Note: the PDK is modified. The flow below ran on ASAP7 with modified .lib files, in which the cells' delays, pin capacitances and power were randomly rescaled. The results are therefore not those of the original ASAP7. The other PDK files (.lef, .gds, wire RC) are unchanged.

$ cat src/rtl/decode_pkg.sv
// Opcode/funct encodings, control-bit indices and the combinational decode function.
// Define FP_DECODE_EN to decode COP1 (opcode 010001) by its rs field; otherwise it is illegal and fp_op stays 0.
package decode_pkg;

  localparam logic [5:0] OP_RTYPE = 6'b000000;
  localparam logic [5:0] OP_J     = 6'b000010;
  localparam logic [5:0] OP_JAL   = 6'b000011;
  localparam logic [5:0] OP_BEQ   = 6'b000100;
  localparam logic [5:0] OP_BNE   = 6'b000101;
  localparam logic [5:0] OP_BLT   = 6'b000110;
  localparam logic [5:0] OP_BGT   = 6'b000111;
  localparam logic [5:0] OP_ADDI  = 6'b001000;
  localparam logic [5:0] OP_ADDIU = 6'b001001;
  localparam logic [5:0] OP_SLTI  = 6'b001010;
  localparam logic [5:0] OP_ANDI  = 6'b001100;
  localparam logic [5:0] OP_ORI   = 6'b001101;
  localparam logic [5:0] OP_XORI  = 6'b001110;
  localparam logic [5:0] OP_LUI   = 6'b001111;
  localparam logic [5:0] OP_COP1  = 6'b010001;
  localparam logic [5:0] OP_BGTE  = 6'b010100;
  localparam logic [5:0] OP_BLTE  = 6'b010101;
  localparam logic [5:0] OP_BGTU  = 6'b010110;
  localparam logic [5:0] OP_BLTU  = 6'b010111;
  localparam logic [5:0] OP_LW    = 6'b100011;
  localparam logic [5:0] OP_SW    = 6'b101011;

  localparam logic [5:0] F_SLL  = 6'b000000;
  localparam logic [5:0] F_SRL  = 6'b000010;
  localparam logic [5:0] F_SRA  = 6'b000011;
  localparam logic [5:0] F_JR   = 6'b001000;
  localparam logic [5:0] F_ADD  = 6'b100000;
  localparam logic [5:0] F_ADDU = 6'b100001;
  localparam logic [5:0] F_SUB  = 6'b100010;
  localparam logic [5:0] F_SUBU = 6'b100011;
  localparam logic [5:0] F_AND  = 6'b100100;
  localparam logic [5:0] F_OR   = 6'b100101;
  localparam logic [5:0] F_XOR  = 6'b100110;
  localparam logic [5:0] F_SLT  = 6'b101010;

  localparam logic [4:0] ALU_NONE = 5'd0;
  localparam logic [4:0] ALU_ADD  = 5'd1;
  localparam logic [4:0] ALU_ADDU = 5'd2;
  localparam logic [4:0] ALU_SUB  = 5'd3;
  localparam logic [4:0] ALU_SUBU = 5'd4;
  localparam logic [4:0] ALU_AND  = 5'd5;
  localparam logic [4:0] ALU_OR   = 5'd6;
  localparam logic [4:0] ALU_XOR  = 5'd7;
  localparam logic [4:0] ALU_SLT  = 5'd8;
  localparam logic [4:0] ALU_SLL  = 5'd9;
  localparam logic [4:0] ALU_SRL  = 5'd10;
  localparam logic [4:0] ALU_SRA  = 5'd11;
  localparam logic [4:0] ALU_LUI  = 5'd12;

  localparam int CTRL_REG_DST    = 16;
  localparam int CTRL_ALU_SRC    = 15;
  localparam int CTRL_MEM_TO_REG = 14;
  localparam int CTRL_REG_WRITE  = 13;
  localparam int CTRL_MEM_READ   = 12;
  localparam int CTRL_MEM_WRITE  = 11;
  localparam int CTRL_BR_EQ      = 10;
  localparam int CTRL_BR_NE      = 9;
  localparam int CTRL_BR_GT      = 8;
  localparam int CTRL_BR_GTE     = 7;
  localparam int CTRL_BR_LT      = 6;
  localparam int CTRL_BR_LTE     = 5;
  localparam int CTRL_BR_GTU     = 4;
  localparam int CTRL_BR_LTU     = 3;
  localparam int CTRL_JUMP       = 2;
  localparam int CTRL_JUMP_REG   = 1;
  localparam int CTRL_LINK       = 0;

  localparam logic [4:0] FP_RS_MFC1 = 5'b00000;
  localparam logic [4:0] FP_RS_MTC1 = 5'b00100;
  localparam logic [4:0] FP_RS_ADD  = 5'b10000;
  localparam logic [4:0] FP_RS_SUB  = 5'b10001;
  localparam logic [4:0] FP_RS_MOV  = 5'b11010;
  localparam logic [4:0] FP_RS_CEQ  = 5'b11000;
  localparam logic [4:0] FP_RS_CLE  = 5'b11001;
  localparam logic [4:0] FP_RS_CLT  = 5'b11100;

  localparam logic [2:0] FP_MFC1 = 3'd0;
  localparam logic [2:0] FP_MTC1 = 3'd1;
  localparam logic [2:0] FP_ADD  = 3'd2;
  localparam logic [2:0] FP_SUB  = 3'd3;
  localparam logic [2:0] FP_MOV  = 3'd4;
  localparam logic [2:0] FP_CEQ  = 3'd5;
  localparam logic [2:0] FP_CLE  = 3'd6;
  localparam logic [2:0] FP_CLT  = 3'd7;

  typedef struct packed {
    logic [16:0] ctrl;
    logic [4:0]  alu;
    logic        illegal;
    logic [2:0]  fp_op;
    logic        rd31;
    logic        uses_rs;
    logic        uses_rt;
  } dec_t;

  function automatic dec_t decode_instr(input logic [31:0] instr);
    dec_t       d;
    logic [5:0] op;
    logic [5:0] funct;
    logic [4:0] rs;
    op    = instr[31:26];
    funct = instr[5:0];
    rs    = instr[25:21];
    d     = '0;
    case (op)
      OP_RTYPE: begin
        d.uses_rs = 1'b1;
        d.uses_rt = 1'b1;
        case (funct)
          F_ADD:   d.alu = ALU_ADD;
          F_ADDU:  d.alu = ALU_ADDU;
          F_SUB:   d.alu = ALU_SUB;
          F_SUBU:  d.alu = ALU_SUBU;
          F_AND:   d.alu = ALU_AND;
          F_OR:    d.alu = ALU_OR;
          F_XOR:   d.alu = ALU_XOR;
          F_SLT:   d.alu = ALU_SLT;
          F_SLL:   d.alu = ALU_SLL;
          F_SRL:   d.alu = ALU_SRL;
          F_SRA:   d.alu = ALU_SRA;
          F_JR:    d.ctrl[CTRL_JUMP_REG] = 1'b1;
          default: d.illegal = 1'b1;
        endcase
        // Every ALU-type funct writes rd; jr and illegal functs leave alu at zero.
        if (d.alu != ALU_NONE) begin
          d.ctrl[CTRL_REG_DST]   = 1'b1;
          d.ctrl[CTRL_REG_WRITE] = 1'b1;
        end
      end
      OP_ADDI, OP_ADDIU, OP_ANDI, OP_ORI, OP_XORI, OP_SLTI, OP_LUI: begin
        d.ctrl[CTRL_ALU_SRC]   = 1'b1;
        d.ctrl[CTRL_REG_WRITE] = 1'b1;
        d.uses_rs = (op != OP_LUI);
        case (op)
          OP_ADDI:  d.alu = ALU_ADD;
          OP_ADDIU: d.alu = ALU_ADDU;
          OP_ANDI:  d.alu = ALU_AND;
          OP_ORI:   d.alu = ALU_OR;
          OP_XORI:  d.alu = ALU_XOR;
          OP_SLTI:  d.alu = ALU_SLT;
          default:  d.alu = ALU_LUI;
        endcase
      end
      OP_LW: begin
        d.ctrl[CTRL_ALU_SRC]    = 1'b1;
        d.ctrl[CTRL_MEM_TO_REG] = 1'b1;
        d.ctrl[CTRL_REG_WRITE]  = 1'b1;
        d.ctrl[CTRL_MEM_READ]   = 1'b1;
        d.alu     = ALU_ADD;
        d.uses_rs = 1'b1;
      end
      OP_SW: begin
        d.ctrl[CTRL_ALU_SRC]   = 1'b1;
        d.ctrl[CTRL_MEM_WRITE] = 1'b1;
        d.alu     = ALU_ADD;
        d.uses_rs = 1'b1;
        d.uses_rt = 1'b1;
      end
      OP_BEQ, OP_BNE, OP_BGT, OP_BGTE, OP_BLT, OP_BLTE, OP_BGTU, OP_BLTU: begin
        d.alu     = ALU_SUB;
        d.uses_rs = 1'b1;
        d.uses_rt = 1'b1;
        case (op)
          OP_BEQ:  d.ctrl[CTRL_BR_EQ]  = 1'b1;
          OP_BNE:  d.ctrl[CTRL_BR_NE]  = 1'b1;
          OP_BGT:  d.ctrl[CTRL_BR_GT]  = 1'b1;
          OP_BGTE: d.ctrl[CTRL_BR_GTE] = 1'b1;
          OP_BLT:  d.ctrl[CTRL_BR_LT]  = 1'b1;
          OP_BLTE: d.ctrl[CTRL_BR_LTE] = 1'b1;
          OP_BGTU: d.ctrl[CTRL_BR_GTU] = 1'b1;
          default: d.ctrl[CTRL_BR_LTU] = 1'b1;
        endcase
      end
      OP_J: d.ctrl[CTRL_JUMP] = 1'b1;
      OP_JAL: begin
        d.ctrl[CTRL_JUMP]      = 1'b1;
        d.ctrl[CTRL_LINK]      = 1'b1;
        d.ctrl[CTRL_REG_WRITE] = 1'b1;
        d.rd31 = 1'b1;
      end
`ifdef FP_DECODE_EN
      OP_COP1: begin
        case (rs)
          FP_RS_MFC1: begin
            d.fp_op = FP_MFC1;
            d.ctrl[CTRL_REG_DST]   = 1'b1;
            d.ctrl[CTRL_REG_WRITE] = 1'b1;
          end
          FP_RS_MTC1: d.fp_op = FP_MTC1;
          FP_RS_ADD:  d.fp_op = FP_ADD;
          FP_RS_SUB:  d.fp_op = FP_SUB;
          FP_RS_MOV:  d.fp_op = FP_MOV;
          FP_RS_CEQ:  d.fp_op = FP_CEQ;
          FP_RS_CLE:  d.fp_op = FP_CLE;
          FP_RS_CLT:  d.fp_op = FP_CLT;
          default:    d.illegal = 1'b1;
        endcase
      end
`else
      OP_COP1: d.illegal = (rs == rs);
`endif
      default: d.illegal = 1'b1;
    endcase
    return d;
  endfunction

endpackage

$ cat src/rtl/instr_fifo.sv
// Parametrised synchronous FIFO with wrap-bit pointers and a flush that empties it at the next edge.
module instr_fifo #(
  parameter int DEPTH = 2,
  parameter int WIDTH = 64
) (
  input  logic             clk,
  input  logic             rst,
  input  logic             flush,
  input  logic             push,
  input  logic             pop,
  input  logic [WIDTH-1:0] wdata,
  output logic [WIDTH-1:0] rdata,
  output logic             full,
  output logic             empty
);
  localparam int AW = $clog2(DEPTH);
  localparam logic [AW:0] PTR_ONE = {{AW{1'b0}}, 1'b1};

  logic [AW:0]      wr_ptr_r;
  logic [AW:0]      rd_ptr_r;
  logic [WIDTH-1:0] mem_r [DEPTH];
  logic             do_push_s;
  logic             do_pop_s;

  assign empty     = (wr_ptr_r == rd_ptr_r);
  assign full      = (wr_ptr_r[AW] != rd_ptr_r[AW]) && (wr_ptr_r[AW-1:0] == rd_ptr_r[AW-1:0]);
  assign rdata     = mem_r[rd_ptr_r[AW-1:0]];
  assign do_push_s = push && !full;
  assign do_pop_s  = pop && !empty;

  // Pointer update; flush outranks any push or pop in the same cycle.
  always_ff @(posedge clk) begin
    if (rst || flush) begin
      wr_ptr_r <= '0;
      rd_ptr_r <= '0;
    end else begin
      if (do_push_s) wr_ptr_r <= wr_ptr_r + PTR_ONE;
      if (do_pop_s)  rd_ptr_r <= rd_ptr_r + PTR_ONE;
    end
  end

  // Storage write.
  always_ff @(posedge clk) begin
    if (do_push_s && !flush && !rst) mem_r[wr_ptr_r[AW-1:0]] <= wdata;
  end

endmodule

$ cat src/rtl/decode_stage.sv
// Flow-controlled decode stage: instr_fifo buffers fetch, head is decoded into a registered bundle.
// Macro FP_DECODE_EN (see decode_pkg) adds COP1 decode; without it out_fp_op is constant zero.
module decode_stage
  import decode_pkg::*;
#(
  parameter int XLEN      = 32,
  parameter int BUF_DEPTH = 2,
  parameter int ALU_W     = 5
) (
  input  logic             clk,
  input  logic             rst,
  input  logic             in_valid,
  output logic             in_ready,
  input  logic [XLEN-1:0]  in_instr,
  input  logic [XLEN-1:0]  in_pc,
  input  logic             flush,
  input  logic             ex_mem_read,
  input  logic [4:0]       ex_rt,
  output logic             out_valid,
  input  logic             out_ready,
  output logic [XLEN-1:0]  out_pc,
  output logic [4:0]       out_rs,
  output logic [4:0]       out_rt,
  output logic [4:0]       out_rd,
  output logic [4:0]       out_shamt,
  output logic [XLEN-1:0]  out_imm_se,
  output logic [XLEN-1:0]  out_imm_ze,
  output logic [25:0]      out_addr26,
  output logic [16:0]      out_ctrl,
  output logic [ALU_W-1:0] out_alu_ctrl,
  output logic             out_illegal,
  output logic [2:0]       out_fp_op,
  output logic             stall
);
  logic              fifo_full_s;
  logic              fifo_empty_s;
  logic              push_s;
  logic [2*XLEN-1:0] head_s;
  logic [XLEN-1:0]   head_instr_s;
  logic [XLEN-1:0]   head_pc_s;
  dec_t              dec_s;
  logic              hazard_s;
  logic              slot_free_s;
  logic              load_s;

  logic              out_valid_r;
  logic              stall_r;
  logic [XLEN-1:0]   out_pc_r;
  logic [4:0]        out_rs_r;
  logic [4:0]        out_rt_r;
  logic [4:0]        out_rd_r;
  logic [4:0]        out_shamt_r;
  logic [XLEN-1:0]   out_imm_se_r;
  logic [XLEN-1:0]   out_imm_ze_r;
  logic [25:0]       out_addr26_r;
  logic [16:0]       out_ctrl_r;
  logic [ALU_W-1:0]  out_alu_ctrl_r;
  logic              out_illegal_r;
  logic [2:0]        out_fp_op_r;

  assign in_ready = !fifo_full_s;
  assign push_s   = in_valid && !fifo_full_s;

  instr_fifo #(
    .DEPTH (BUF_DEPTH),
    .WIDTH (2 * XLEN)
  ) u_fifo (
    .clk   (clk),
    .rst   (rst),
    .flush (flush),
    .push  (push_s),
    .pop   (load_s),
    .wdata ({in_instr, in_pc}),
    .rdata (head_s),
    .full  (fifo_full_s),
    .empty (fifo_empty_s)
  );

  assign head_instr_s = head_s[2*XLEN-1:XLEN];
  assign head_pc_s    = head_s[XLEN-1:0];
  assign dec_s        = decode_instr(head_instr_s[31:0]);
  assign slot_free_s  = !out_valid_r || out_ready;
  assign load_s       = !fifo_empty_s && slot_free_s && !hazard_s;

  // Load-use check: the head reads a register the load in execute has not produced yet.
  always_comb begin
    hazard_s = 1'b0;
    if (ex_mem_read && (ex_rt != 5'd0) && !fifo_empty_s) begin
      hazard_s = (dec_s.uses_rs && (head_instr_s[25:21] == ex_rt)) ||
                 (dec_s.uses_rt && (head_instr_s[20:16] == ex_rt));
    end else begin
      hazard_s = 1'b0;
    end
  end

  // Output bundle register and stall flag.
  always_ff @(posedge clk) begin
    if (rst) begin
      out_valid_r    <= 1'b0;
      stall_r        <= 1'b0;
      out_pc_r       <= '0;
      out_rs_r       <= '0;
      out_rt_r       <= '0;
      out_rd_r       <= '0;
      out_shamt_r    <= '0;
      out_imm_se_r   <= '0;
      out_imm_ze_r   <= '0;
      out_addr26_r   <= '0;
      out_ctrl_r     <= '0;
      out_alu_ctrl_r <= '0;
      out_illegal_r  <= 1'b0;
      out_fp_op_r    <= '0;
    end else if (flush) begin
      out_valid_r <= 1'b0;
      stall_r     <= 1'b0;
    end else begin
      stall_r <= hazard_s && slot_free_s;
      if (load_s) begin
        out_valid_r    <= 1'b1;
        out_pc_r       <= head_pc_s;
        out_rs_r       <= head_instr_s[25:21];
        out_rt_r       <= head_instr_s[20:16];
        out_rd_r       <= dec_s.rd31 ? 5'd31 : head_instr_s[15:11];
        out_shamt_r    <= head_instr_s[10:6];
        out_imm_se_r   <= {{(XLEN-16){head_instr_s[15]}}, head_instr_s[15:0]};
        out_imm_ze_r   <= {{(XLEN-16){1'b0}}, head_instr_s[15:0]};
        out_addr26_r   <= head_instr_s[25:0];
        out_ctrl_r     <= dec_s.ctrl;
        out_alu_ctrl_r <= ALU_W'(dec_s.alu);
        out_illegal_r  <= dec_s.illegal;
        out_fp_op_r    <= dec_s.fp_op;
      end else if (out_ready) begin
        out_valid_r <= 1'b0;
      end else begin
        out_valid_r <= out_valid_r;
      end
    end
  end

  assign out_valid    = out_valid_r;
  assign stall        = stall_r;
  assign out_pc       = out_pc_r;
  assign out_rs       = out_rs_r;
  assign out_rt       = out_rt_r;
  assign out_rd       = out_rd_r;
  assign out_shamt    = out_shamt_r;
  assign out_imm_se   = out_imm_se_r;
  assign out_imm_ze   = out_imm_ze_r;
  assign out_addr26   = out_addr26_r;
  assign out_ctrl     = out_ctrl_r;
  assign out_alu_ctrl = out_alu_ctrl_r;
  assign out_illegal  = out_illegal_r;
  assign out_fp_op    = out_fp_op_r;

endmodule

$ cat config.mk
export PLATFORM = asap7
export DESIGN_NAME = decode_stage
export DESIGN_NICKNAME = d
export VERILOG_FILES = /design/src/rtl/decode_pkg.sv /design/src/rtl/instr_fifo.sv /design/src/rtl/decode_stage.sv
export SDC_FILE = /design/constraint.sdc
export NUM_CORES = 1
export LEC_CHECK = 0
export ABC_AREA = 1
export BUFFER_PORTS_ARGS = -buffer_cell BUFx2_ASAP7_75t_R
export CAP_MARGIN = 0
export CORE_MARGIN = 1.5
export CORE_UTILIZATION = 55
export CORNER = WC
export DETAILED_ROUTE_END_ITERATION = 8
export GPL_TIMING_DRIVEN = 0
export PLACE_DENSITY = 0.8
export SYNTH_ARGS = -nofsm -noshare
export SYNTH_HDL_FRONTEND = slang
export SYNTH_SLANG_ARGS = --single-unit
export TNS_END_PERCENT = 1
export WC_NLDM_LIB_FILES = /design/modified/asap7sc7p5t_AO_RVT_SS_nldm_211120.lib /design/modified/asap7sc7p5t_INVBUF_RVT_SS_nldm_220122.lib /design/modified/asap7sc7p5t_OA_RVT_SS_nldm_211120.lib /design/modified/asap7sc7p5t_SIMPLE_RVT_SS_nldm_211120.lib /design/modified/asap7sc7p5t_SEQ_RVT_SS_nldm_220123.lib
$ cat constraint.sdc
# times in ps, capacitances in fF
create_clock -name clk -period 480 [get_ports clk]
set_input_delay 24 -clock clk [delete_from_list [all_inputs] [get_ports clk]]
set_output_delay 24 -clock clk [all_outputs]
set_load 1 [all_outputs]
$ cat asap7_excerpts/config.mk
# Excerpt of asap7/config.mk
# A value set with ?= is a default, which the design's own settings replace.
export DONT_USE_CELLS          = *x1p*_ASAP7* *xp*_ASAP7*
export DONT_USE_CELLS          += SDF* ICG*
export IO_PLACER_H             ?= M4
export IO_PLACER_V             ?= M5
export MIN_ROUTING_LAYER       ?= M2
export MIN_CLK_ROUTING_LAYER   ?= M4
export MAX_ROUTING_LAYER       ?= M7
$ cat asap7_excerpts/tech.lef
# Excerpt of asap7/lef/asap7_tech_1x_201209.lef
LAYER M2
  TYPE ROUTING ;
  DIRECTION HORIZONTAL ;
  WIDTH 0.018 ;
  PITCH 0.045 0.036 ;
END M2
LAYER M3
  TYPE ROUTING ;
  DIRECTION VERTICAL ;
  PITCH 0.036 ;
  WIDTH 0.018 ;
END M3
LAYER M4
  TYPE ROUTING ;
  DIRECTION HORIZONTAL ;
  PITCH 0.048 ;
  WIDTH 0.024 ;
END M4
LAYER M5
  TYPE ROUTING ;
  DIRECTION VERTICAL ;
  PITCH 0.048 ;
  WIDTH 0.024 ;
END M5
LAYER M6
  TYPE ROUTING ;
  DIRECTION HORIZONTAL ;
  PITCH 0.064 ;
  WIDTH 0.032 ;
END M6
LAYER M7
  TYPE ROUTING ;
  DIRECTION VERTICAL ;
  PITCH 0.064 ;
  WIDTH 0.032 ;
  TYPE ROUTING ;
  DIRECTION VERTICAL ;
END M7
# Excerpt of asap7/lef/asap7sc7p5t_28_R_1x_220121a.lef
SITE asap7sc7p5t
  CLASS CORE ;
  SIZE 0.054 BY 0.270 ;
END asap7sc7p5t
$ cat asap7_excerpts/setRC.tcl
# Excerpt of asap7/setRC.tcl
# kohm/um and fF/um, for estimates until the routed wires are extracted.
set_layer_rc -layer M2 -resistance 4.62311E-02 -capacitance 1.84542E-01
set_layer_rc -layer M3 -resistance 3.63251E-02 -capacitance 1.53955E-01
set_layer_rc -layer M4 -resistance 2.03083E-02 -capacitance 1.89434E-01
set_layer_rc -layer M5 -resistance 1.93005E-02 -capacitance 1.71593E-01
set_layer_rc -layer M6 -resistance 1.18619E-02 -capacitance 1.76146E-01
set_layer_rc -layer M7 -resistance 1.25311E-02 -capacitance 1.47030E-01
set_wire_rc -signal -resistance 3.23151E-02 -capacitance 1.73323E-01
set_wire_rc -clock -resistance 5.13971E-02 -capacitance 1.44549E-01
$ cat asap7_excerpts/modified/cells.lib
/* Modified .lib (not the original ASAP7 values) */
/* Excerpt of the modified library that the flow read. It holds, for a selection of cell families,
   the type with the most total area after synthesis of the first run. It also covers part of the
   worst setup path after layout of the first run. Some of that path's arcs have their delay table,
   with only the index points near the path's slews and loads. Further tables are examples, with
   their first few index points only. All files have the units and conditions of the first. Other
   cells, attributes and tables are omitted. */
/* /design/modified/asap7sc7p5t_AO_RVT_SS_nldm_211120.lib (modified) */
library (asap7sc7p5t_AO_RVT_SS_nldm_211120) {
  delay_model : table_lookup;
  capacitive_load_unit (1,ff);
  leakage_power_unit : "1pW";
  time_unit : "1ps";
  voltage_unit : "1V";
  nom_voltage : 0.63;
  lu_table_template (delay_template_7x7_x1) {
    variable_1 : input_net_transition;
    variable_2 : total_output_net_capacitance;
  }
  cell (AO21x1_ASAP7_75t_R) {
    area : 0.08748;
    leakage_power () {
      value : 2122.11;
    }
    pin (Y) {
      direction : output;
      function : "(A1 * A2) + (B)";
      max_capacitance : 46.08;
      timing () {
        related_pin : "A1";
        timing_sense : positive_unate;
        timing_type : combinational;
        cell_rise (delay_template_7x7_x1) {
          index_1 ("5, 10, 20");
          index_2 ("0.72, 1.44");
          values ( \
            "16.6807, 20.2302", \
            "17.5343, 21.0859", \
            "19.1852, 22.7137" \
          );
        }
      }
    }
    pin (A1) {
      direction : input;
      capacitance : 0.509361;
      rise_capacitance : 0.509361;
      fall_capacitance : 0.501989;
    }
    pin (A2) {
      direction : input;
      capacitance : 0.522969;
      rise_capacitance : 0.522734;
      fall_capacitance : 0.522969;
    }
    pin (B) {
      direction : input;
      capacitance : 0.52385;
      rise_capacitance : 0.520088;
      fall_capacitance : 0.52385;
    }
  }
}
/* /design/modified/asap7sc7p5t_INVBUF_RVT_SS_nldm_220122.lib (modified) */
library (asap7sc7p5t_INVBUF_RVT_SS_nldm_211120) {
  lu_table_template (delay_template_7x7_x1) {
    variable_1 : input_net_transition;
    variable_2 : total_output_net_capacitance;
  }
  power_lut_template (power_template_7x7_x1) {
    variable_1 : input_transition_time;
    variable_2 : total_output_net_capacitance;
  }
  cell (BUFx2_ASAP7_75t_R) {
    area : 0.0729;
    leakage_power () {
      value : 4016.97;
    }
    pin (Y) {
      direction : output;
      function : "A";
      max_capacitance : 92.16;
      internal_power () {
        related_pin : "A";
        rise_power (power_template_7x7_x1) {
          index_1 ("5, 10");
          index_2 ("1.44, 2.88");
          values ( \
            "0.0739444, 0.0773123", \
            "0.0729221, 0.0761773" \
          );
        }
      }
    }
    pin (A) {
      direction : input;
      capacitance : 0.501435;
      rise_capacitance : 0.501435;
      fall_capacitance : 0.501311;
    }
  }
  cell (BUFx6f_ASAP7_75t_R) {
    area : 0.1458;
    pin (Y) {
      direction : output;
      function : "A";
      max_capacitance : 184.32;
      timing () {
        related_pin : "A";
        timing_sense : positive_unate;
        timing_type : combinational;
        cell_rise (delay_template_7x7_x1) {
          index_1 ("20, 40");
          index_2 ("5.76, 11.52, 23.04");
          values ( \
            "26.2649, 32.1289, 43.3076", \
            "32.0422, 37.9907, 49.1615" \
          );
        }
      }
    }
    pin (A) {
      direction : input;
      capacitance : 1.10805;
      rise_capacitance : 1.10805;
      fall_capacitance : 1.10684;
    }
  }
  cell (INVx1_ASAP7_75t_R) {
    area : 0.04374;
    leakage_power () {
      value : 1739.61;
    }
    pin (Y) {
      direction : output;
      function : "!A";
      max_capacitance : 46.08;
    }
    pin (A) {
      direction : input;
      capacitance : 0.381986;
      rise_capacitance : 0.381986;
      fall_capacitance : 0.381554;
    }
  }
  cell (INVx4_ASAP7_75t_R) {
    area : 0.08748;
    pin (Y) {
      direction : output;
      function : "!A";
      max_capacitance : 184.32;
      timing () {
        related_pin : "A";
        timing_sense : negative_unate;
        timing_type : combinational;
        cell_rise (delay_template_7x7_x1) {
          index_1 ("20, 40");
          index_2 ("2.88, 5.76, 11.52");
          values ( \
            "11.3205, 15.1966, 22.456", \
            "14.9872, 20.3256, 28.3289" \
          );
        }
      }
    }
    pin (A) {
      direction : input;
      capacitance : 1.43282;
      rise_capacitance : 1.43282;
      fall_capacitance : 1.43156;
    }
  }
}
/* /design/modified/asap7sc7p5t_OA_RVT_SS_nldm_211120.lib (modified) */
library (asap7sc7p5t_OA_RVT_SS_nldm_211120) {
  lu_table_template (delay_template_7x7_x1) {
    variable_1 : input_net_transition;
    variable_2 : total_output_net_capacitance;
  }
  cell (OA21x2_ASAP7_75t_R) {
    area : 0.10206;
    leakage_power () {
      value : 5590.32;
    }
    pin (Y) {
      direction : output;
      function : "(A1 * B) + (A2 * B)";
      max_capacitance : 92.16;
      timing () {
        related_pin : "A1";
        timing_sense : positive_unate;
        timing_type : combinational;
        cell_rise (delay_template_7x7_x1) {
          index_1 ("5, 10");
          index_2 ("1.44, 2.88");
          values ( \
            "36.5387, 43.5594", \
            "38.3914, 45.4217" \
          );
        }
      }
    }
    pin (A1) {
      direction : input;
      capacitance : 0.333453;
      rise_capacitance : 0.330415;
      fall_capacitance : 0.333453;
    }
    pin (A2) {
      direction : input;
      capacitance : 0.352901;
      rise_capacitance : 0.352901;
      fall_capacitance : 0.352394;
    }
    pin (B) {
      direction : input;
      capacitance : 0.345545;
      rise_capacitance : 0.345545;
      fall_capacitance : 0.341606;
    }
  }
}
/* /design/modified/asap7sc7p5t_SIMPLE_RVT_SS_nldm_211120.lib (modified) */
library (asap7sc7p5t_SIMPLE_RVT_SS_nldm_211120) {
  lu_table_template (delay_template_7x7_x1) {
    variable_1 : input_net_transition;
    variable_2 : total_output_net_capacitance;
  }
  power_lut_template (power_template_7x7_x1) {
    variable_1 : input_transition_time;
    variable_2 : total_output_net_capacitance;
  }
  cell (AND2x2_ASAP7_75t_R) {
    area : 0.08748;
    leakage_power () {
      value : 4765.35;
    }
    pin (Y) {
      direction : output;
      function : "(A * B)";
      max_capacitance : 92.16;
      timing () {
        related_pin : "A";
        timing_sense : positive_unate;
        timing_type : combinational;
        cell_rise (delay_template_7x7_x1) {
          index_1 ("5, 10, 20");
          index_2 ("1.44, 2.88");
          values ( \
            "18.9822, 22.7883", \
            "19.9387, 23.743", \
            "21.696, 25.4884" \
          );
        }
      }
    }
    pin (A) {
      direction : input;
      capacitance : 0.326672;
      rise_capacitance : 0.326672;
      fall_capacitance : 0.319122;
    }
    pin (B) {
      direction : input;
      capacitance : 0.357983;
      rise_capacitance : 0.357618;
      fall_capacitance : 0.357983;
    }
  }
  cell (NAND2x1_ASAP7_75t_R) {
    area : 0.08748;
    leakage_power () {
      value : 2570.15;
    }
    pin (Y) {
      direction : output;
      function : "(!A) + (!B)";
      max_capacitance : 46.08;
    }
    pin (A) {
      direction : input;
      capacitance : 0.601184;
      rise_capacitance : 0.601184;
      fall_capacitance : 0.580073;
    }
    pin (B) {
      direction : input;
      capacitance : 0.600889;
      rise_capacitance : 0.600829;
      fall_capacitance : 0.600889;
    }
  }
  cell (NAND3x2_ASAP7_75t_R) {
    area : 0.2916;
    pin (Y) {
      direction : output;
      function : "(!A) + (!B) + (!C)";
      max_capacitance : 92.16;
      timing () {
        related_pin : "A";
        timing_sense : negative_unate;
        timing_type : combinational;
        cell_rise (delay_template_7x7_x1) {
          index_1 ("10, 20");
          index_2 ("2.88, 5.76");
          values ( \
            "14.7175, 21.4229", \
            "17.1406, 23.8509" \
          );
        }
      }
    }
    pin (A) {
      direction : input;
      capacitance : 1.60371;
      rise_capacitance : 1.60172;
      fall_capacitance : 1.60371;
    }
    pin (B) {
      direction : input;
      capacitance : 1.56603;
      rise_capacitance : 1.56603;
      fall_capacitance : 1.5095;
    }
    pin (C) {
      direction : input;
      capacitance : 1.43408;
      rise_capacitance : 1.43408;
      fall_capacitance : 1.36729;
    }
  }
  cell (NOR2x1_ASAP7_75t_R) {
    area : 0.08748;
    leakage_power () {
      value : 1609.51;
    }
    pin (Y) {
      direction : output;
      function : "(!A * !B)";
      max_capacitance : 46.08;
      internal_power () {
        related_pin : "B";
        rise_power (power_template_7x7_x1) {
          index_1 ("5, 10, 20");
          index_2 ("0.72, 1.44");
          values ( \
            "0.0931128, 0.0944679", \
            "0.0906162, 0.0922418", \
            "0.0886023, 0.0899246" \
          );
        }
      }
    }
    pin (A) {
      direction : input;
      capacitance : 0.629937;
      rise_capacitance : 0.611772;
      fall_capacitance : 0.629937;
    }
    pin (B) {
      direction : input;
      capacitance : 0.640288;
      rise_capacitance : 0.640288;
      fall_capacitance : 0.639134;
    }
  }
  cell (NOR3x2_ASAP7_75t_R) {
    area : 0.2916;
    pin (Y) {
      direction : output;
      function : "(!A * !B * !C)";
      max_capacitance : 92.16;
      timing () {
        related_pin : "A";
        timing_sense : negative_unate;
        timing_type : combinational;
        cell_rise (delay_template_7x7_x1) {
          index_1 ("10, 20");
          index_2 ("1.44, 2.88");
          values ( \
            "9.88858, 13.0772", \
            "11.6486, 14.7711" \
          );
        }
      }
    }
    pin (A) {
      direction : input;
      capacitance : 1.6773;
      rise_capacitance : 1.6773;
      fall_capacitance : 1.67209;
    }
    pin (B) {
      direction : input;
      capacitance : 1.63265;
      rise_capacitance : 1.58858;
      fall_capacitance : 1.63265;
    }
    pin (C) {
      direction : input;
      capacitance : 1.50094;
      rise_capacitance : 1.44353;
      fall_capacitance : 1.50094;
    }
  }
  cell (OR3x1_ASAP7_75t_R) {
    area : 0.08748;
    leakage_power () {
      value : 2066.99;
    }
    pin (Y) {
      direction : output;
      function : "(A) + (B) + (C)";
      max_capacitance : 46.08;
      timing () {
        related_pin : "A";
        timing_sense : positive_unate;
        timing_type : combinational;
        cell_rise (delay_template_7x7_x1) {
          index_1 ("5, 10");
          index_2 ("0.72, 1.44");
          values ( \
            "15.9782, 20.026", \
            "17.4267, 21.4944" \
          );
        }
      }
    }
    pin (A) {
      direction : input;
      capacitance : 0.499753;
      rise_capacitance : 0.499753;
      fall_capacitance : 0.499079;
    }
    pin (B) {
      direction : input;
      capacitance : 0.464922;
      rise_capacitance : 0.458921;
      fall_capacitance : 0.464922;
    }
    pin (C) {
      direction : input;
      capacitance : 0.465396;
      rise_capacitance : 0.457266;
      fall_capacitance : 0.465396;
    }
  }
  cell (TIELOx1_ASAP7_75t_R) {
    area : 0.04374;
    leakage_power () {
      value : 2.34172;
    }
    pin (L) {
      direction : output;
      function : "0";
    }
  }
  cell (XOR2x2_ASAP7_75t_R) {
    area : 0.16038;
    leakage_power () {
      value : 6550.14;
    }
    pin (Y) {
      direction : output;
      function : "(A * !B) + (!A * B)";
      max_capacitance : 92.16;
      timing () {
        related_pin : "A";
        timing_sense : positive_unate;
        timing_type : combinational;
        when : "!B";
        cell_rise (delay_template_7x7_x1) {
          index_1 ("5, 10");
          index_2 ("1.44, 2.88");
          values ( \
            "31.1007, 36.8492", \
            "32.4721, 38.2083" \
          );
        }
      }
    }
    pin (A) {
      direction : input;
      capacitance : 0.813365;
      rise_capacitance : 0.752167;
      fall_capacitance : 0.813365;
    }
    pin (B) {
      direction : input;
      capacitance : 0.86511;
      rise_capacitance : 0.86511;
      fall_capacitance : 0.857426;
    }
  }
}
/* /design/modified/asap7sc7p5t_SEQ_RVT_SS_nldm_220123.lib (modified) */
library (asap7sc7p5t_SEQ_RVT_SS_nldm_220123) {
  lu_table_template (delay_template_7x7) {
    variable_1 : input_net_transition;
    variable_2 : total_output_net_capacitance;
  }
  power_lut_template (passive_power_template_7x1) {
    variable_1 : input_transition_time;
  }
  cell (DFFHQNx1_ASAP7_75t_R) {
    area : 0.2916;
    leakage_power () {
      value : 6202.03;
    }
    pin (QN) {
      direction : output;
      function : "IQN";
      max_capacitance : 46.08;
      timing () {
        related_pin : "CLK";
        timing_sense : non_unate;
        timing_type : rising_edge;
        cell_fall (delay_template_7x7) {
          index_1 ("5, 10, 20");
          index_2 ("0.72, 1.44");
          values ( \
            "47.5709, 53.3035", \
            "48.8218, 54.5515", \
            "51.3187, 57.0484" \
          );
        }
      }
    }
    pin (CLK) {
      direction : input;
      capacitance : 0.299247;
      rise_capacitance : 0.2992;
      fall_capacitance : 0.299247;
      internal_power () {
        when : "(!D * !QN)";
        fall_power (passive_power_template_7x1) {
          index_1 ("5, 10");
          values ( \
            "0.401659, 0.399787" \
          );
        }
      }
    }
    pin (D) {
      direction : input;
      capacitance : 0.351566;
      rise_capacitance : 0.351566;
      fall_capacitance : 0.3475;
    }
    ff (IQN,IQNN) {
      clocked_on : "CLK";
      next_state : "!D";
    }
  }
}
(results with the modified .lib)
# After elaboration in Yosys (flattened, before gate mapping)
# Memories as Yosys holds them, arrays and structs flattened. A register that Yosys moved wholly into a read port is not among the register bits.
# Cells that the tools add are included.
# word_totals
ff_bits	139
latch_bits	0
mem_bits_rw	128
mem_bits_ro	0
in_bits	75
output_inout_bits	171
word_cells	130
n_memories	1
# memory_table
memory	depth	word_bits	rd	rd_ports_with_merged_regs	wr	line_no	rtl
u_fifo.mem_r	2	64	1	1	1	instr_fifo.sv:21	logic [WIDTH-1:0] mem_r [DEPTH];
# classes
n_addsub	2
n_mul	0
n_div	0
order_cmp	0
eq_ne	36
shifts	0
mux	35
n_bitwise	1
reduce_logical	40
# op_table
op	count
equality test 6 bit (second input constant)	10
equality test 6 x 4 -> 1 bit (second input constant)	8
case mux 4 bit (11 select lines)	1
two-way mux 1 bit	26
equality test 6 x 2 -> 1 bit (second input constant)	4
equality test 6 x 3 -> 1 bit (second input constant)	4
equality test 6 x 5 -> 1 bit (second input constant)	4
case mux 4 bit (6 select lines)	1
case mux 5 bit (4 select lines)	1
OR reduction 19 bit	1
OR reduction 9 bit	2
OR reduction 7 bit	2
logical AND 1 bit	13
zero test 6 bit	2
OR reduction 12 bit	1
OR reduction 11 bit	1
equality test 5 bit	2
two-way mux 5 bit	2
nonzero test 5 bit	2
OR reduction 10 bit	1
two-way mux 8 bit	1
OR reduction 8 bit	1
zero test 1 bit	6
inequality test 6 x 4 -> 1 bit (second input constant)	1
10 further kinds	17

# Longest topological paths before layout
# Gate-level depths: netlist of the first run.
# logic_depth
depth_word	11
depth_mapped	18
depth_no_buf	15

# Cells and area by module
# A second synthesis of the first run with hierarchy kept.
# hier_totals
cells_unflattened	1576
area_unflattened_um2	214.763
# by_module_without_submodules
module	n_inst	cells_each	area_each_um2	seq_area_each_um2
instr_fifo	1	878	114.920	38.783
decode_stage	1	698	99.844	25.078

# Worst setup path before layout of the first run
# Ideal clock, no wire load.
# synth_timing
kind	reg-to-reg
startpoint	reg (tool-made name)
endpoint	reg out_addr26_r[15] (netlist: out_addr26[15])
setup_ps	20.1
t_arrival_ps	337.2
required_time_ps	459.9
path_slack_ps	122.7
stages_incl_launch_ff	16
n_path_buf	4
synth_period_minus_slack_ps	357.3
cell_sequence	DFFHQNx1 -> BUFx6f -> BUFx3 -> AND2x2 -> AOI21x1 -> AND2x2 -> NOR2x1 -> NAND3x1 -> NOR2x1 -> NAND2x1 -> AOI21x1 -> NOR3x2 -> BUFx12f -> BUFx12f -> NOR2x2 -> NOR3x2
# synth_lines
element	line_no	rtl
end signal: assignment	decode_stage.sv:127	out_addr26_r <= head_instr_s[25:0];
end: declaration	decode_stage.sv:55	logic [25:0] out_addr26_r;

# Cells and area after synthesis of the first run, for the excerpt's cell types
# synth_cell_usage
cell	count	total_area_um2
DFFHQNx1	219	63.860
NOR2x1	243	21.258
NOR3x2	62	18.079
BUFx2	186	13.559
NAND2x1	109	9.535
AO21x1	95	8.311
INVx1	145	6.342
OA21x2	55	5.613
AND2x2	59	5.161
BUFx6f	8	1.166
XOR2x2	4	0.642
NAND3x2	1	0.292
OR3x1	3	0.262
INVx4	1	0.087
TIELOx1	1	0.044
other types (17)	208	28.358
total	1399	182.571

# Cell delays on the worst setup path of the routed design of the first run
# Loads are pin plus wire capacitance. Wire resistance can move a delay away from a plain table lookup.
# layout_launch
kind	reg-to-reg
launch_clk_at_ps	120.9
# layout_path_arcs
cell	pins	edge_in_out	wire_delay_in_ps	in_slew_ps	load_fF	cell_delay_ps
DFFHQNx1	CLK -> QN	rise -> fall	0.0	18.6	1.13	54.2
BUFx6f	A -> Y	fall -> fall	0.0	24.5	10.24	32.7
INVx4	A -> Y	fall -> rise	1.8	24.1	8.52	19.4
NOR2x1	B -> Y	rise -> fall	0.6	29.0	0.66	11.3
NOR2x1	B -> Y	fall -> rise	0.0	10.7	3.50	20.5
NAND2x1	B -> Y	rise -> fall	0.5	37.5	2.97	20.6
NOR3x2	B -> Y	fall -> rise	0.4	25.7	3.91	19.7
INVx3	A -> Y	rise -> fall	0.3	27.4	4.13	14.5
NAND2x1	A -> Y	fall -> rise	0.3	16.2	0.70	13.0
NOR2x1	B -> Y	rise -> fall	0.0	14.4	0.76	8.8
NAND2x1	B -> Y	fall -> rise	0.1	11.8	2.48	18.0
NAND2x1	B -> Y	rise -> fall	0.6	31.9	2.36	17.2
NAND2x2	A -> Y	fall -> rise	0.2	21.4	1.33	13.9
NAND2x2	B -> Y	rise -> fall	0.1	14.7	2.99	11.0
NAND3x2	A -> Y	fall -> rise	0.2	13.5	5.15	20.2
BUFx12f	A -> Y	rise -> rise	1.8	40.2	13.71	32.0
BUFx6f	A -> Y	rise -> rise	5.1	27.4	8.24	30.3
NOR2x1	B -> Y	rise -> fall	1.9	24.4	1.78	14.5
NOR3x2	A -> Y	fall -> rise	0.1	17.4	0.51	9.1
# layout_path_end
t_arrival_ps	516.1
required_time_ps	580.8
path_slack_ps	64.7

(results with the modified .lib)
==> results of run 1 <==
where the power goes:
group	total (mW)	leakage [nW]	internal (mW)	switching (mW)
clock	0.217	230	0.0944	0.122
sequential	0.526	1280	0.486	0.0379
combinational	0.352	4080	0.159	0.189
metal layers:
metal	share of wire	vias up	wire length, µm	global-route usage
M2	0.37	6882	1510	0.240
M1	-	5227	-	-
M7	0	-	0	0
M5	0.029	0	120	0.0197
M3	0.50	676	2050	0.231
M4	0.098	154	401	0.0307
M6	0	0	0	0
worst min-delay path, cell delays in order:
cell	delay, ps
BUFx2	17
BUFx2	27
NOR2x1	11
BUFx2	25
INVx1	26
AOI21x1	12
layout make-up:
class,instances,area (µm²)
tap,134,3.91
clock inverter,6,0.350
inverter,148,6.56
sequential,219,63.9
multi-input combinational,821,94.4
timing repair buffer,508,37.0
tie,20,0.875
buffer,210,17.7
fill,1633,98.8
clock buffer,39,5.67
registers in the layout (all words and copies together) (netlist names), named ones only:
name             count
out_rs               5
out_pc              32
out_addr26          13
u_fifo.rd_ptr_r      2
u_fifo.mem_r       128
u_fifo.wr_ptr_r      2
out_rd               5
out_shamt            4
out_ctrl            16
out_valid            1
out_alu_ctrl         4
out_illegal          1
out_rt               4
stall                1
logic make-up (layout without fill, tap and decap cells):
group	count (synthesis)	in the layout	share of synthesized area
other cells	1	20	0.000240
compound gates	207	207	0.113
flops	219	219	0.350
xor+xnor	6	6	0.00527
buf+inv	358	911	0.133
simple gates	608	608	0.399
worst max-delay path by stage:
stage,to,cells past startpoint
floorplan,out_addr26[15]$_SDFFE_PP0P_,15
global placement,out_pc[15]$_SDFFE_PP0P_,18
detailed placement,out_shamt[2]$_SDFFE_PP0P_,18
CTS,out_pc[29]$_SDFFE_PP0P_,18
global route,out_pc[27]$_SDFFE_PP0P_,18
finish,out_pc[29]$_SDFFE_PP0P_,18
cell usage after synthesis (all sizes together):
cell type / n
NAND2: 115
AND2: 59
OR4: 1
AO21: 95
OR3: 3
AND5: 2
AOI22: 1
TIELO: 1
INV: 148
AND3: 20
AND4: 2
DFFHQN: 219
AO32: 2
NAND3: 9
BUF: 210
XOR2: 4
NOR2: 308
NOR3: 89
OA21: 55
XNOR2: 2
OAI21: 1
AOI21: 53
repair_timing:
item,in CTS,in global routing
gates resized for setup,0,0
hold buffers,283,0
endpoints found under the hold margin,159,0
==> impl_metrics.json, run 1 <==
{
  "worst_setup_path_start_kind": "flop",
  "slew_violations": 0,
  "hold_end": "u_fifo.rd_ptr_r[1]$_SDFFE_PP0P_",
  "worst_pin_slew_ps": 150,
  "pin_count": 246,
  "drc": 0,
  "end_kind": "flop",
  "die_area_um2": 450,
  "drive_gt1_frac": 0.515,
  "area_growth_syn_to_layout_pct": 26.2,
  "final_util": 0.700,
  "crit_family": "simple AND/OR/NAND/NOR gates",
  "hp-class": "input port to flop",
  "power.density_nw_per_um2": 4750,
  "reg2reg_to": "out_pc[29]$_SDFFE_PP0P_",
  "cts_setup_buffers": 0,
  "drt_first_pass_iters": 3,
  "total_power_mw": 1.09,
  "clkSlewWorstSetupHoldPaths_ps": 19,
  "ys_ff_latch": 219,
  "row_count": 67,
  "wl_per_cell_um": 1.94,
  "synthDominantCellAreaShare": 0.350,
  "h-tree-depth": 1,
  "worst_ir_drop_vdd_mv": 1.66,
  "finalClockSkew_ps": 9.09,
  "slowest_stage": "DFFHQNx1",
  "globalRouteOverflowTotal": 0,
  "clk_latency_ps": 121,
  "critPathBufInv": 5,
  "place_area_um2": 204,
  "final_common_cell": "BUFx2",
  "avgViaCountPerCell": 6.15,
  "place_congestion": 0.570,
  "holdPathStages": 6,
  "ys.warnings.count": 1,
  "start_util": 0.555,
  "crit_required_ps": 581,
  "clock-sinks": 219,
  "yosysUniqueCellTypes": 32,
  "crit_chain": "BUFx6f > INVx4 > NOR2x1 > NOR2x1 > NAND2x1 > NOR3x2 > INVx3 > NAND2x1 > NOR2x1 > NAND2x1 > NAND2x1 > NAND2x2 > NAND2x2 > NAND3x2 > BUFx12f > BUFx6f > NOR2x1 > NOR3x2",
  "die_h_um": 21.2,
  "worstPathMaxFanout": 10,
  "grt_max_degree": 21,
  "track_usage": 0.108,
  "hold_slack_ps": 6.31,
  "post-synth-top-area-cell": "DFFHQNx1",
  "final_nets": 2028,
  "crit_type": "flop to flop",
  "synth_seq_area_share": 0.350,
  "regToRegSetupSlack_ps": 65,
  "tns_ps": 0,
  "cts_buffers": 25,
  "placed_cells": 1777,
  "status": "finished clean",
  "period_needed_ps": 415,
  "fp.dieW_um": 21.2,
  "place_ws_ps": 73.6,
  "syn-cell-area_um2": 183,
  "root_buffer": "BUFx4",
  "drtIter0Drc": 178,
  "setup_ws_ps": 64.7,
  "dpl.hpwl_mm": 2.94,
  "critical-path-max-stage-delay_ps": 54,
  "maxCapViolations": 0,
  "port_buffers": 225,
  "slew-limit-headroom": 0.530,
  "grt_pass1_wl_mm": 6.44,
  "antenna_cells": 0,
  "cts_tree": "built",
  "cp.arrival_ps": 516,
  "r2r_cells": 18,
  "clk_path_buf_depth": 3,
  "wl_mm": 4.08,
  "synth_area_leaders": "DFFHQNx1 35%, NOR2x1 12%, NOR3x2 9.9%",
  "synth.avg_cell_area_um2": 0.131,
  "fmax_mhz": 2410,
  "rsz0062_at_grt": "no",
  "stdcell_count": 2105,
  "setup_viol_count_final": 0,
  "hp-start": "rst",
  "fin_area_um2": 230,
  "antenna_left": 0,
  "hold_viol": 0,
  "p_leak_nw": 5590,
  "finalCritPeriodShare": 0.865,
  "syn_inst": 1399,
  "final_cell_mix": "694 x BUFx2, 243 x NOR2x1, 219 x DFFHQNx1",
  "num_vias": 12900,
  "core_area_um2": 329,
  "grt_pass1_vias": 12500
}
Note: power is estimated with default switching activity, not from simulation.
==> inputs of run 2 (changes only) <==
--- a/config.mk
+++ b/config.mk
@@ -8,12 +8,14 @@
 export ABC_AREA = 1
 export BUFFER_PORTS_ARGS = -buffer_cell BUFx2_ASAP7_75t_R
 export CAP_MARGIN = 0
+export CELL_PAD_IN_SITES_DETAIL_PLACEMENT = 1
+export CELL_PAD_IN_SITES_GLOBAL_PLACEMENT = 2
 export CORE_MARGIN = 1.5
-export CORE_UTILIZATION = 55
+export CORE_UTILIZATION = 37
 export CORNER = WC
 export DETAILED_ROUTE_END_ITERATION = 8
 export GPL_TIMING_DRIVEN = 0
-export PLACE_DENSITY = 0.8
+export PLACE_DENSITY_LB_ADDON = 0.1
 export SYNTH_ARGS = -nofsm -noshare
 export SYNTH_HDL_FRONTEND = slang
 export SYNTH_SLANG_ARGS = --single-unit
(results with the modified .lib)
==> run 2 against run 1 <==
  * First-iteration DRC count down 38%
  * Final cell count decreased by 3.5%
  * Worst hold slack better by 0.68 ps
  * Clock-buffer cell count fell by 23
==> impl_metrics.json, run 2 (synthesis gave the netlist of run 1 again) <==
{
  "status": "finished clean",
  "crit_type": "flop to flop",
  "grt_pass1_vias": 12200,
  "final_common_cell": "BUFx2",
  "setup_viol_count_final": 0,
  "crit_required_ps": 561,
  "regArea_um2": 63.9,
  "antenna_left": 0,
  "fp.dieW_um": 25.2,
  "reg2reg_to": "out_addr26[15]$_SDFFE_PP0P_",
  "regToRegSetupSlack_ps": 58,
  "clock-sinks": 219,
  "antenna_cells": 0,
  "avgViaCountPerCell": 5.92,
  "worst_setup_path_start_kind": "flop",
  "final_util": 0.462,
  "start_util": 0.376,
  "clkSlewWorstSetupHoldPaths_ps": 16,
  "slew-limit-headroom": 0.556,
  "h-tree-depth": 1,
  "area_growth_syn_to_layout_pct": 22.8,
  "final_cell_mix": "614 x BUFx2, 243 x NOR2x1, 219 x DFFHQNx1",
  "power.density_nw_per_um2": 4810,
  "globalRouteOverflowTotal": 0,
  "clk_latency_ps": 101,
  "setup_ws_ps": 57.7,
  "multi_input_area_um2": 94.4,
  "maxCapViolations": 0,
  "total_power_mw": 1.08,
  "wl_per_cell_um": 2.09,
  "row_count": 81,
  "r2r_cells": 16,
  "worstPathMaxFanout": 10,
  "p_leak_nw": 5390,
  "wl_mm": 4.26,
  "port_buffers": 225,
  "clk_path_buf_depth": 3,
  "hold_viol": 0,
  "largest_register_ffs": 128,
  "drtIter0Drc": 111,
  "root_buffer": "BUFx8",
  "hold_slack_ps": 6.99,
  "nFillCells": 3305,
  "core_area_um2": 485,
  "hp-start": "ex_mem_read",
  "cp.arrival_ps": 503,
  "tns_ps": 0,
  "dpl.hpwl_mm": 3.34,
  "worst_pin_slew_ps": 142,
  "period_needed_ps": 422,
  "holdPathStages": 6,
  "track_usage": 0.0805,
  "slew_violations": 0,
  "place_congestion": 0.551,
  "num_vias": 12000,
  "fmax_mhz": 2370,
  "finalClockSkew_ps": 8.30,
  "worst_ir_drop_vdd_mv": 1.73,
  "drt_first_pass_iters": 4,
  "cts_tree": "built",
  "cts_buffers": 14,
  "die_area_um2": 636,
  "drc": 0,
  "cts_setup_buffers": 0,
  "end_kind": "flop",
  "die_h_um": 25.2,
  "drive_gt1_frac": 0.488,
  "pin_count": 246,
  "hp-class": "input port to flop",
  "place_ws_ps": 58.9,
  "grt_max_degree": 24,
  "grt_pass1_wl_mm": 6.63,
  "rsz0062_at_grt": "no",
  "final_nets": 1937,
  "finalCritPeriodShare": 0.880,
  "hold_end": "stall$_SDFF_PP0_"
}
-- run 2: changes by cell type in the layout (fill, tap and decap cells not counted) --
| cell | before | now |
|---|---|---|
| BUFx4f | 6 | 0 |
| BUFx8 | 22 | 3 |
| BUFx2 | 694 | 614 |
| BUFx16f | 0 | 12 |
| INVx1 | 149 | 152 |
| BUFx3 | 14 | 8 |
| INVx4 | 3 | 2 |
| BUFx4 | 3 | 0 |
| BUFx10 | 1 | 0 |
-- run 2: layer usage --
metal  GRT usage  wire length (µm)
M2         0.193              1900
M3         0.157              1920
M4        0.0248               290
M5        0.0179               144
M6             0                 0
M7             0                 0
-- run 2: worst max path at each step --
stage / start / end / slack (ps) / depth (start not counted)
finish: flop / out_addr26[15]$_SDFFE_PP0P_ / 58 / 16
global route: flop / out_addr26[15]$_SDFFE_PP0P_ / 33 / 16
detailed placement: flop / out_addr26[15]$_SDFFE_PP0P_ / 59 / 16
global placement: flop / out_pc[16]$_SDFFE_PP0P_ / 60 / 18
floorplan: flop / out_addr26[15]$_SDFFE_PP0P_ / 123 / 15
CTS: flop / out_addr26[15]$_SDFFE_PP0P_ / 57 / 16
-- run 2: area by class of cell --
type / count / share of cell area
Multi-Input combinational cell: 821 / 0.421
Sequential cell: 219 / 0.285
Timing Repair Buffer: 428 / 0.139
Buffer: 210 / 0.0790
Inverter: 148 / 0.0293
Tap cell: 162 / 0.0211
Clock buffer: 16 / 0.0199
Tie cell: 20 / 0.00390
Clock inverter: 8 / 0.00176
-- run 2: stage by stage --
step	cell area, µm²	std cells
after global routing	224	2032
after CTS	224	2032
after floorplan	183	1418
final	224	2032
after global placement	205	1805
after detailed placement	205	1805
-- run 2: power by group --
group	switching (mW)	internal (mW)	leakage, nW	total [mW]
combinational	0.186	0.155	3890	0.345
clock	0.121	0.0849	214	0.206
sequential	0.0370	0.488	1280	0.526
-- run 2: timing repair --
item / CTS / global route
gates resized for setup: 0 / 0
hold buffers: 203 / 0
hold endpoints to repair: 151 / 0
-- run 2: critical path: stages, from the launching register on --
cell      delay [ps]
DFFHQNx1          54
BUFx6f            33
BUFx12f           29
BUFx6f            29
AOI21x1           30
INVx1             15
NAND2x1           11
NAND2x1            9
NAND3x1           13
NOR2x1            12
NAND2x1           19
AOI21x1           19
NOR3x2            19
BUFx12f           29
BUFx12f           35
NOR2x2            11
NOR3x2            13
==> inputs of run 3 (changes only) <==
--- a/config.mk
+++ b/config.mk
@@ -5,13 +5,12 @@
 export SDC_FILE = /design/constraint.sdc
 export NUM_CORES = 1
 export LEC_CHECK = 0
-export ABC_AREA = 1
 export BUFFER_PORTS_ARGS = -buffer_cell BUFx2_ASAP7_75t_R
 export CAP_MARGIN = 0
 export CELL_PAD_IN_SITES_DETAIL_PLACEMENT = 1
 export CELL_PAD_IN_SITES_GLOBAL_PLACEMENT = 2
 export CORE_MARGIN = 1.5
-export CORE_UTILIZATION = 37
+export CORE_UTILIZATION = 35
 export CORNER = WC
 export DETAILED_ROUTE_END_ITERATION = 8
 export GPL_TIMING_DRIVEN = 0
(results with the modified .lib)
==> run 3 against run 2 <==
  * Synthesized cell count shrank 9.1%
  * Critical endpoint is now out_pc[17]$_SDFFE_PP0P_
  * Register-to-register slack got worse by 36 ps
  * Sequential cell count did not move
  * Clock-buffer cell count up 14
  * Synthesized area down 15%
  * Highest routed layer unchanged
==> impl_metrics.json, run 3 <==
{
  "regToRegSetupSlack_ps": 22,
  "globalRouteOverflowTotal": 0,
  "hp-start": "flush",
  "maxCapViolations": 0,
  "hold_slack_ps": 10.2,
  "synth.avg_cell_area_um2": 0.122,
  "stdcell_count": 2043,
  "drive_gt1_frac": 0.470,
  "slew-limit-headroom": 0.599,
  "syn_inst": 1272,
  "row_count": 77,
  "power.density_nw_per_um2": 5060,
  "grt_pass1_vias": 13000,
  "setup_viol_count_final": 0,
  "tns_ps": 0,
  "nFillCells": 3206,
  "reg2reg_to": "out_pc[17]$_SDFFE_PP0P_",
  "fmax_mhz": 2180,
  "drc": 0,
  "final_common_cell": "BUFx2",
  "total_power_mw": 1.05,
  "port_buffers": 225,
  "dpl.hpwl_mm": 3.40,
  "cts_tree": "built",
  "finalCritPeriodShare": 0.955,
  "worstPathMaxFanout": 10,
  "clk_latency_ps": 124,
  "worst_pin_slew_ps": 128,
  "pin_count": 246,
  "setup_ws_ps": 21.6,
  "slew_violations": 0,
  "worst_ir_drop_vdd_mv": 1.32,
  "area_growth_syn_to_layout_pct": 32.9,
  "place_ws_ps": 5.95,
  "die_h_um": 24.1,
  "ys.warnings.count": 1,
  "worst_setup_path_start_kind": "flop",
  "p_leak_nw": 5310,
  "start_util": 0.355,
  "synthDominantCellAreaShare": 0.410,
  "cp.arrival_ps": 563,
  "clock-sinks": 219,
  "avgViaCountPerCell": 6.43,
  "num_vias": 13100,
  "placed_cells": 1670,
  "wl_mm": 4.73,
  "die_area_um2": 580,
  "syn-cell-area_um2": 156,
  "root_buffer": "BUFx4",
  "synth.most_common_cell": "AO21x1",
  "place_area_um2": 177,
  "ys_ff_latch": 219,
  "largest_register_ffs": 128,
  "fp.dieW_um": 24.1,
  "post-synth-top-area-cell": "DFFHQNx1",
  "holdPathStages": 6,
  "status": "finished clean",
  "period_needed_ps": 458,
  "end_kind": "flop",
  "place_congestion": 0.569,
  "final_util": 0.472,
  "final_nets": 1952,
  "synth_area_leaders": "DFFHQNx1 41%, AO21x1 16%, NOR2x1 8.4%",
  "crit_type": "flop to flop",
  "antenna_cells": 0,
  "drtIter0Drc": 129,
  "grt_max_degree": 20,
  "final_cell_mix": "723 x BUFx2, 276 x AO21x1, 218 x DFFHQNx1",
  "rsz0062_at_grt": "no",
  "hold_viol": 0,
  "hp-class": "input port to flop",
  "h-tree-depth": 1,
  "wl_per_cell_um": 2.32,
  "fin_area_um2": 207,
  "finalClockSkew_ps": 9.84,
  "r2r_cells": 12,
  "antenna_left": 0,
  "core_area_um2": 438,
  "track_usage": 0.0954,
  "cts_buffers": 25,
  "synth_seq_area_share": 0.410,
  "clk_path_buf_depth": 3,
  "drt_first_pass_iters": 4,
  "async_flop_share": 0,
  "yosysUniqueCellTypes": 36,
  "synth-main-ff-cell": "DFFHQNx1",
  "crit_required_ps": 585,
  "synth_commonest_cells": "276 x AO21x1, 219 x DFFHQNx1, 164 x BUFx2",
  "clkSlewWorstSetupHoldPaths_ps": 19,
  "grt_pass1_wl_mm": 7.17
}
run 3: cell count changes after synthesis, sizes merged, moves of 13 or more:
cell | before | now
NOR2 | 308 | 149
NAND2 | 115 | 15
INV | 148 | 101
AND2 | 59 | 75
AO21 | 95 | 276
XNOR2 | 2 | 15
AND4 | 2 | 17
NOR3 | 89 | 1
OA21 | 55 | 9
BUF | 210 | 181
OR3 | 3 | 69
run 3: how the worst max path moves through the flow:
stage | startpoint | to | slack [ps] | cells past startpoint
finish | flop | out_pc[17]$_SDFFE_PP0P_ | 22 | 12
global route | flop | out_pc[7]$_SDFFE_PP0P_ | 8 | 11
CTS | flop | out_pc[15]$_SDFFE_PP0P_ | 4 | 12
detailed placement | flop | out_rt[0]$_SDFFE_PP0P_ | 6 | 12
global placement | flop | out_rt[1]$_SDFFE_PP0P_ | 8 | 12
floorplan | flop | out_illegal$_SDFFE_PP0P_ | 66 | 10
run 3: report_power, final:
| part | total [mW] | switching [mW] | internal, mW |
|---|---|---|---|
| clock network | 0.197 | 0.117 | 0.0800 |
| registers | 0.539 | 0.0444 | 0.493 |
| logic | 0.310 | 0.150 | 0.156 |
run 3: timing repair:
| item | in CTS | in global routing |
|---|---|---|
| hold endpoints to repair | 138 | 0 |
| gates resized for setup | 0 | 1 |
| endpoints found under the setup margin | 0 | 74 |
| hold buffers | 332 | 0 |
| setup buffers | 0 | 2 |
run 3: layout make-up:
| type | count | area [µm²] | area share |
|---|---|---|---|
| multi-input combinational | 770 | 73.6 | 0.356 |
| sequential | 219 | 63.9 | 0.309 |
| timing repair buffer | 559 | 40.8 | 0.197 |
| buffer | 181 | 13.6 | 0.0659 |
| clock buffer | 30 | 4.62 | 0.0224 |
| tap | 154 | 4.49 | 0.0217 |
| inverter | 101 | 4.45 | 0.0215 |
| tie | 20 | 0.875 | 0.00423 |
| clock inverter | 9 | 0.481 | 0.00233 |
run 3: kinds of logic (layout without fill, tap and decap cells):
kind of cell | count (synthesis) | in the layout | synth area share
AOI/OAI and AO/OA | 382 | 382 | 0.241
and+or+nand+nor | 371 | 371 | 0.214
buffers and inverters | 282 | 880 | 0.116
DFF | 219 | 219 | 0.410
xor gates and xnor gates | 17 | 17 | 0.0180
other | 1 | 20 | 0.000281
run 3: critical path, stage by stage (launching register included):
cell	delay [ps]
DFFHQNx2	72
INVx2	16
BUFx6f	28
BUFx3	40
AO21x1	31
AO211x2	27
AND4x1	35
AO211x2	29
NAND2x1	14
BUFx3	39
BUFx2	47
OR3x1	44
AOI21x1	11
run 3: layer usage:
layer,track usage,wire (µm),vias to the layer above,share of wire
M1,-,-,5304,-
M3,0.185,2120,579,0.45
M5,0.0195,137,0,0.029
M6,0,0,0,0
M2,0.233,2070,7134,0.44
M4,0.0276,396,120,0.084
M7,0,0,-,0
